$ cat config.mk
export PLATFORM = ihp-sg13g2
export DESIGN_NAME = bootram_arbiter
export DESIGN_NICKNAME = d
export VERILOG_FILES = /design/src/rtl/bootram_arbiter.sv
export SDC_FILE = /design/constraint.sdc
export NUM_CORES = 1
export LEC_CHECK = 0
export BUFFER_PORTS_ARGS = -buffer_cell sg13g2_buf_2
export CAP_MARGIN = 10
export CORE_AREA = 22 22 139 119
export DETAILED_ROUTE_END_ITERATION = 6
export DIE_AREA = 0 0 161 141
export PLACE_DENSITY = 0.77
export SYNTH_ARGS = -nofsm -noshare
export SYNTH_HDL_FRONTEND = slang
export SYNTH_SLANG_ARGS = --single-unit
$ cat constraint.sdc
create_clock -name clk -period 1.3 [get_ports clk]
set_clock_uncertainty 0.2 [all_clocks]
set_input_delay 0.065 -clock clk [delete_from_list [all_inputs] [get_ports clk]]
set_output_delay 0.065 -clock clk [all_outputs]
set_load 0.02 [all_outputs]
$ cat src/rtl/bootram_arbiter.sv
// Two-port read arbiter for the boot RAM: instruction fetch (port 0) and data load (port 1).
// Grants are combinational; one response is tracked and held stable until its owner accepts it.
module bootram_arbiter #(
  parameter int unsigned MEM_BYTES = 512,
  parameter bit          FIX_PRIO  = 1'b0
) (
  input  logic        clk,
  input  logic        rst_n,
  input  logic        p0_req,
  input  logic [31:0] p0_addr,
  output logic        p0_gnt,
  output logic        p0_rvalid,
  output logic [31:0] p0_rdata,
  output logic        p0_rerr,
  input  logic        p0_rready,
  input  logic        p1_req,
  input  logic [31:0] p1_addr,
  output logic        p1_gnt,
  output logic        p1_rvalid,
  output logic [31:0] p1_rdata,
  output logic        p1_rerr,
  input  logic        p1_rready,
  output logic [31:0] mem_addr,
  input  logic [31:0] mem_rd_data
);

  localparam logic [31:0] MEM_LIMIT = 32'(MEM_BYTES);

  logic        pending;
  logic        owner;
  logic        last_winner;
  logic [31:0] last_addr;
  logic        last_err;

  logic        owner_rready;
  logic        accept;
  logic        can_issue;
  logic        grant;
  logic        winner;
  logic [31:0] win_addr;
  logic        win_err;

  assign owner_rready = owner ? p1_rready : p0_rready;
  assign accept       = pending & owner_rready;
  assign can_issue    = ~pending | accept;

  // NOTE: every signal driven here gets a default first so no latch is inferred.
  always_comb begin
    grant  = 1'b0;
    winner = 1'b0;
    // Grants are masked while reset is asserted so mem_addr falls back to the cleared last_addr.
    if (rst_n && can_issue) begin
      if (p0_req && p1_req) begin
        grant  = 1'b1;
        winner = FIX_PRIO ? 1'b0 : ~last_winner;
      end else if (p0_req) begin
        grant  = 1'b1;
        winner = 1'b0;
      end else if (p1_req) begin
        grant  = 1'b1;
        winner = 1'b1;
      end
    end
  end

  assign win_addr = winner ? p1_addr : p0_addr;
  assign win_err  = (win_addr[1:0] != 2'b00) | (win_addr >= MEM_LIMIT);

  assign p0_gnt   = grant & ~winner;
  assign p1_gnt   = grant & winner;
  // Re-presenting last_addr keeps the RAM's registered address, and thus its data, frozen in a stall.
  assign mem_addr = grant ? win_addr : last_addr;

  assign p0_rvalid = pending & ~owner;
  assign p1_rvalid = pending & owner;
  assign p0_rerr   = p0_rvalid & last_err;
  assign p1_rerr   = p1_rvalid & last_err;
  assign p0_rdata  = (p0_rvalid && !last_err) ? mem_rd_data : 32'h0;
  assign p1_rdata  = (p1_rvalid && !last_err) ? mem_rd_data : 32'h0;

  // NOTE: state registers use non-blocking assignments so all updates see pre-edge values.
  always_ff @(posedge clk or negedge rst_n) begin
    if (!rst_n) begin
      pending     <= 1'b0;
      owner       <= 1'b0;
      last_winner <= 1'b1;
      last_addr   <= 32'h0;
      last_err    <= 1'b0;
    end else if (grant) begin
      pending     <= 1'b1;
      owner       <= winner;
      last_winner <= winner;
      last_addr   <= win_addr;
      last_err    <= win_err;
    end else if (accept) begin
      pending     <= 1'b0;
    end
  end

endmodule

==> results.toml, run 1 <==
[floorplanning]
tap_cells = 0
ioPinCount = 204
die_y_um = 141
rows = 25
fp.dieW_um = 161
initial_core_util_pct = 36.7
dieArea_um2 = 22700
core_um2 = 11000

[drt]
dr.pass1.iters = 4
wl_mm = 21.1
routedWlPerCell_um = 37.6
via_per_inst = 5.80
drc = 0
antenna_left = 0
dr_total_vias = 3255
drt_iter0_drc = 311

[pwr]
p_clk_share_pct = 10.4
p_seq_share_pct = 38.4
p_int_w = 0.00377
p_leak_nw = 264
swShare_pct = 28.0
irDropWorstVdd_v = 0.00888
p_comb_share_pct = 51.2
p_per_area_nw_per_um2 = 569
p_sw_w = 0.00146

[synthesis]
synth_seq_cells = 36
syn_area_um2 = 4040
yosysWarnings = 1
syn_nets = 330
synth.distinct_cells = 22
syn_inst = 228
avgSynthCellArea_um2 = 17.7
yosysSeqAreaShare_pct = 43.6

[clock_network]
cts_inserted_buffers = 9
cts_tree = "done"
cts.htree.levels = 3
clk_pin_slew_ns = 0.04
clock_path_buffers = 2
cts.sinks = 36
clockRootBuffer = "buf_4"
clock_latency_ns = 0.22

[timing]
finalHoldViolations = 0
finalMaxSlewViolations = 0
relSlewSlack_pct = 90.8
fin_crit_ns = 1.70
period_share_pct = 131
worst_slack_ns = -0.402
max_freq_ghz = 0.588
fanout_violations = 0
rsz0062_at_grt = "yes"
worstMarginPinSlew_ns = 0.231
setup_violations = 130

[grt]
grt.overflow.total = 0
grtUsageTotal_pct = 11.3
grt_pass1_vias = 3155
antenna_found_initial = 0
grt_max_degree = 9
grt_pass1_wl_mm = 27.2

[placement]
dpl_cell_area_um2 = 6240
io_buffer_count = 203
hpwl_mm = 12.4
gp_congestion = 0.630

[cells_and_area]
antenna_cells = 0
syn_to_final_growth_pct = 128
drive_above_1_share_pct = 53.3
final_util_pct = 83.5
nNetsFinal = 661
final_area_um2 = 9200

[worst_setup_path]
crit_path_start = "owner"
crit_fanout = 6
worst_setup_path_start_kind = "flop"
crit_chain = "mux2_1, o21ai_1, nor2_2, buf_8, buf_2, mux2_1, mux2_2, buf_4"
cp_slowest_stage_delay_ns = 0.19
path_delay_family = "multiplexers"
critPathRequiredTime_ns = 1.03
r2r-start = "owner"
arrival_ns = 1.44
ff2ff_path_depth = 11
end_kind = "output port"
critPathKind = "reg -> out"
reg2reg_to = "last_addr[8]"
cp_num_buf_inv = 3
cp.depth = 8
crit_top_cell = "mux2_1"
cp_slowest_cell = "dfrbpq_2"
r2r_slack_ns = -0.36
crit_path_end = "mem_addr[30]"

[outcome]
status = "finished with violations"
violations = "negative setup slack"

[run]
drv_cap = 0

[worst_hold_path]
hp-class = "in -> reg"
[area by class of cell]
cell class | count | area (um^2)
Timing Repair Buffer | 334 | 5070
Multi-Input combinational cell | 168 | 2160
Fill cell | 329 | 1820
Sequential cell | 36 | 1770
Clock buffer | 9 | 131
Inverter | 10 | 54.4
Clock inverter | 4 | 21.8
[synthesized netlist by cell type (all sizes together)]
cell type / number / share of area, %
and2: 67 / 15
nor2b: 2 / 0.45
a22oi: 7 / 1.9
nor4: 10 / 2.7
buf: 14 / 5.1
nor3: 3 / 0.67
nand3: 3 / 0.67
a21oi: 2 / 0.45
or2: 1 / 0.22
nand4: 2 / 0.54
a21o: 1 / 0.31
nand2: 1 / 0.18
nor2: 6 / 1.3
o21ai: 12 / 2.7
mux2: 51 / 23
dfrbpq: 36 / 44
inv: 10 / 1.3
[power by group through the flow]
stage | Combinational (W) | Clock, W | Sequential, W
finish | 0.00268 | 0.000544 | 0.00201
global route | 0.00279 | 0.000591 | 0.00203
CTS | 0.00235 | 0.000535 | 0.00200
detailed placement | 0.00167 | 0 | 0.00200
global placement | 0.00163 | 0 | 0.00200
floorplan | 0.000931 | 0 | 0.00198
[layer usage]
layer	wire (um)	global-route usage [%]	vias to the layer above	part of all wire, %
Metal1	-	-	1476	-
Metal2	11200	30.3	1559	53
Metal3	7580	15.0	220	36
Metal4	2300	2.23	0	11
Metal5	0	0	-	0
[flip-flops by register name, indices dropped and copies added (netlist names)]
register	count
last_winner	1
owner	1
pending	1
last_addr	32
last_err	1
[what timing repair did]
item,CTS,global route
setup buffers,9,18
pin swaps,45,22
hold buffers,65,1
setup endpoints to repair,128,132
resized for setup,85,57
hold endpoints to repair,31,1
[worst register-to-register path, stage delays in order (launching register included)]
cell	delay, ns
dfrbpq_2	0.20
mux2_1	0.17
o21ai_1	0.14
buf_1	0.13
nor2_2	0.06
buf_2	0.10
buf_8	0.09
o21ai_1	0.14
buf_1	0.11
buf_1	0.07
buf_1	0.06
buf_1	0.06
[cells by family (layout without fill, tap and decap cells)]
group | Yosys count | count (layout) | synth area share [%]
muxes | 51 | 51 | 22.9
AOI/OAI and AO/OA | 22 | 22 | 5.33
and+or+nand+nor | 95 | 95 | 21.7
DFF | 36 | 36 | 43.6
buffers and inverters | 24 | 357 | 6.42
[layout by cell type (no fill, tap or decap), types with 2 or more instances in the layout]
cell type and count:
a21oi_1 2, a22oi_1 7, and2_1 53, and2_2 14
buf_1 27, buf_16 4, buf_2 132, buf_4 15
buf_8 99, dfrbpq_1 35, dlygate4sd3_1 66, inv_1 14
mux2_1 26, mux2_2 25, nand3_1 3, nand4_1 2
nor2_1 4, nor2_2 2, nor3_1 2, nor4_1 5
nor4_2 5, o21ai_1 12
[stage by stage]
step           total power [W]  setup slack, ns  hold slack [ns]  std cells  TNS [ns]
2_1_floorplan          0.00291           -0.172          -0.0380        228     -5.35
3_3_place_gp           0.00364          -0.0918           0.0767        457     -2.93
3_5_place_dp           0.00367           -0.107           0.0770        457     -3.84
4_1_cts                0.00488           -0.331          -0.0311        544    -17.32
5_1_grt                0.00541           -0.483           0.0423        561    -30.03
6_report               0.00524           -0.402           0.0267        561    -21.75
[worst min path at each step]
| stage | start | to | slack, ns | cells past startpoint |
|---|---|---|---|---|
| 6_report | p1_req | last_err | 0.03 | 5 |
| 5_1_grt | p1_req | last_err | 0.04 | 5 |
| 4_1_cts | p1_addr[19] | last_addr[19] | -0.03 | 3 |
| 3_5_place_dp | p0_addr[7] | last_addr[7] | 0.08 | 3 |
| 3_3_place_gp | p0_addr[2] | last_addr[2] | 0.08 | 3 |
| 2_1_floorplan | rst_n | last_addr[0] | -0.04 | 0 |
(Power assumes the default switching activity.)
==> run 2, diff against run 1 <==
Settings changed: MAX_ROUTING_LAYER from default to Metal4.
==> results.toml, run 2 (same netlist as run 1, synthesis figures left out) <==
[outcome]
status = "finished with violations"
violations = "negative setup slack"

[floorplanning]
die_y_um = 141
core_um2 = 11000
initial_core_util_pct = 36.7
rows = 25
tap_cells = 0
fp.dieW_um = 161
dieArea_um2 = 22700
ioPinCount = 204

[placement]
dp_cells = 457
dpl_cell_area_um2 = 6240
io_buffer_count = 203
hpwl_mm = 12.4
gp_congestion = 0.793
dpl_worst_slack_ns = -0.107

[grt]
metal4_usage_pct = 2.23
grt_max_degree = 9
antenna_found_initial = 0
grt_pass1_wl_mm = 27.3
grtUsageTotal_pct = 15.7
grt.overflow.total = 0
metal2_usage_pct = 30.3
grt_pass1_vias = 3165
top_usage_layer = "Metal2"
gr-usage-metal3_pct = 15.0

[timing]
worstMarginPinSlew_ns = 0.239
rsz0062_at_grt = "yes"
setup_tns_ns = -22.79
timing.hold.ws_ns = 0.0810
fanout_violations = 0
max_freq_ghz = 0.571
fin_crit_ns = 1.75
finalHoldViolations = 0
relSlewSlack_pct = 90.5
setup_violations = 131
period_share_pct = 135
finalMaxSlewViolations = 0
worst_slack_ns = -0.450

[clock_network]
clockRootBuffer = "buf_4"
clk_pin_slew_ns = 0.05
clock_latency_ns = 0.22
cts.htree.levels = 3
cts_inserted_buffers = 9
clock_path_buffers = 2
cts.sinks = 36
cts_tree = "done"

[run]
drv_cap = 0

[pwr]
p_leak_nw = 265
p_per_area_nw_per_um2 = 570
irDropWorstVdd_v = 0.00850

[worst_setup_path]
crit_fanout = 8
critPathRequiredTime_ns = 1.03
critPathKind = "reg -> out"
end_kind = "output port"
arrival_ns = 1.49
worst_setup_path_start_kind = "flop"

[cells_and_area]
syn_to_final_growth_pct = 129
layout_common_cells = "buf_2 (129), buf_8 (102), dlygate4sd3_1 (66)"
antenna_cells = 0
nNetsFinal = 660
stdcell_count = 560
largest_register_ffs = 32
largest-register = "last_addr"
final_area_um2 = 9240
layout_commonest_cell = "buf_2"
drive_above_1_share_pct = 53.4

[drt]
antenna_left = 0
drc = 0
dr.pass1.iters = 4
wl_metal4_mm = 2.23
wl_mm = 21.3
routedWlPerCell_um = 38.1
wl_metal3_mm = 7.58
dr_total_vias = 3280
wl_metal2_mm = 11.5
via_per_inst = 5.86
drt_iter0_drc = 348

[worst_hold_path]
hp-class = "in -> async"
run 2: worst paths after layout:
| kind | endpoint | startpoint | cells after the start | slack [ns] |
|---|---|---|---|---|
| max | mem_addr[8] | owner | 8 | -0.45 |
| max in group asynchronous | last_addr[17] | rst_n | 4 | 0.30 |
| min | last_addr[30] | rst_n | 2 | 0.08 |
| min in group clk | last_err | p1_req | 6 | 0.08 |
| min reg2reg | last_addr[2] | last_addr[2] | 2 | 0.12 |
| max reg2reg | last_addr[8] | owner | 11 | -0.44 |
run 2: layer usage:
layer	up-vias	part of all wire, %
Metal5	-	0
Metal4	0	10
Metal3	230	36
Metal2	1573	54
Metal1	1477	-
run 2: power by group:
part	switching (W)	internal, W
clock network	0.000281	0.000263
registers	0.0000861	0.00192
logic	0.00110	0.00162
total	0.00147	0.00380
run 2: final cells by class:
| type | instances | area, um^2 |
|---|---|---|
| clock buffers | 9 | 131 |
| multi-input cells | 168 | 2160 |
| inverters | 10 | 54.4 |
| repair buffers | 333 | 5110 |
| fillers | 319 | 1780 |
| flip-flops and latches | 36 | 1770 |
| clock inverters | 4 | 21.8 |
run 2: metrics by stage:
| stage | utilization, % | power, W |
|---|---|---|
| 4_1_cts | 77.9 | 0.00488 |
| 3_3_place_gp | 56.6 | 0.00364 |
| 2_1_floorplan | - | 0.00291 |
| 3_5_place_dp | 56.6 | 0.00367 |
| 5_1_grt | 83.8 | 0.00544 |
| 6_report | 83.8 | 0.00527 |
run 2: what timing repair did:
| item | 4_1_cts | 5_1_grt |
|---|---|---|
| pin swaps | 45 | 23 |
| gates resized for setup | 85 | 60 |
| setup buffers | 9 | 17 |
| endpoints found under the hold margin | 31 | 1 |
| endpoints found under the setup margin | 128 | 132 |
| hold buffers | 65 | 1 |
run 2: worst max-delay path, cell delays in order, from the launching register on:
cell and delay (ns):
dfrbpq_2 0.20, mux2_1 0.17, o21ai_1 0.14, buf_1 0.14, nor2_2 0.07, buf_2 0.12, buf_8 0.10, o21ai_1 0.16
buf_2 0.16
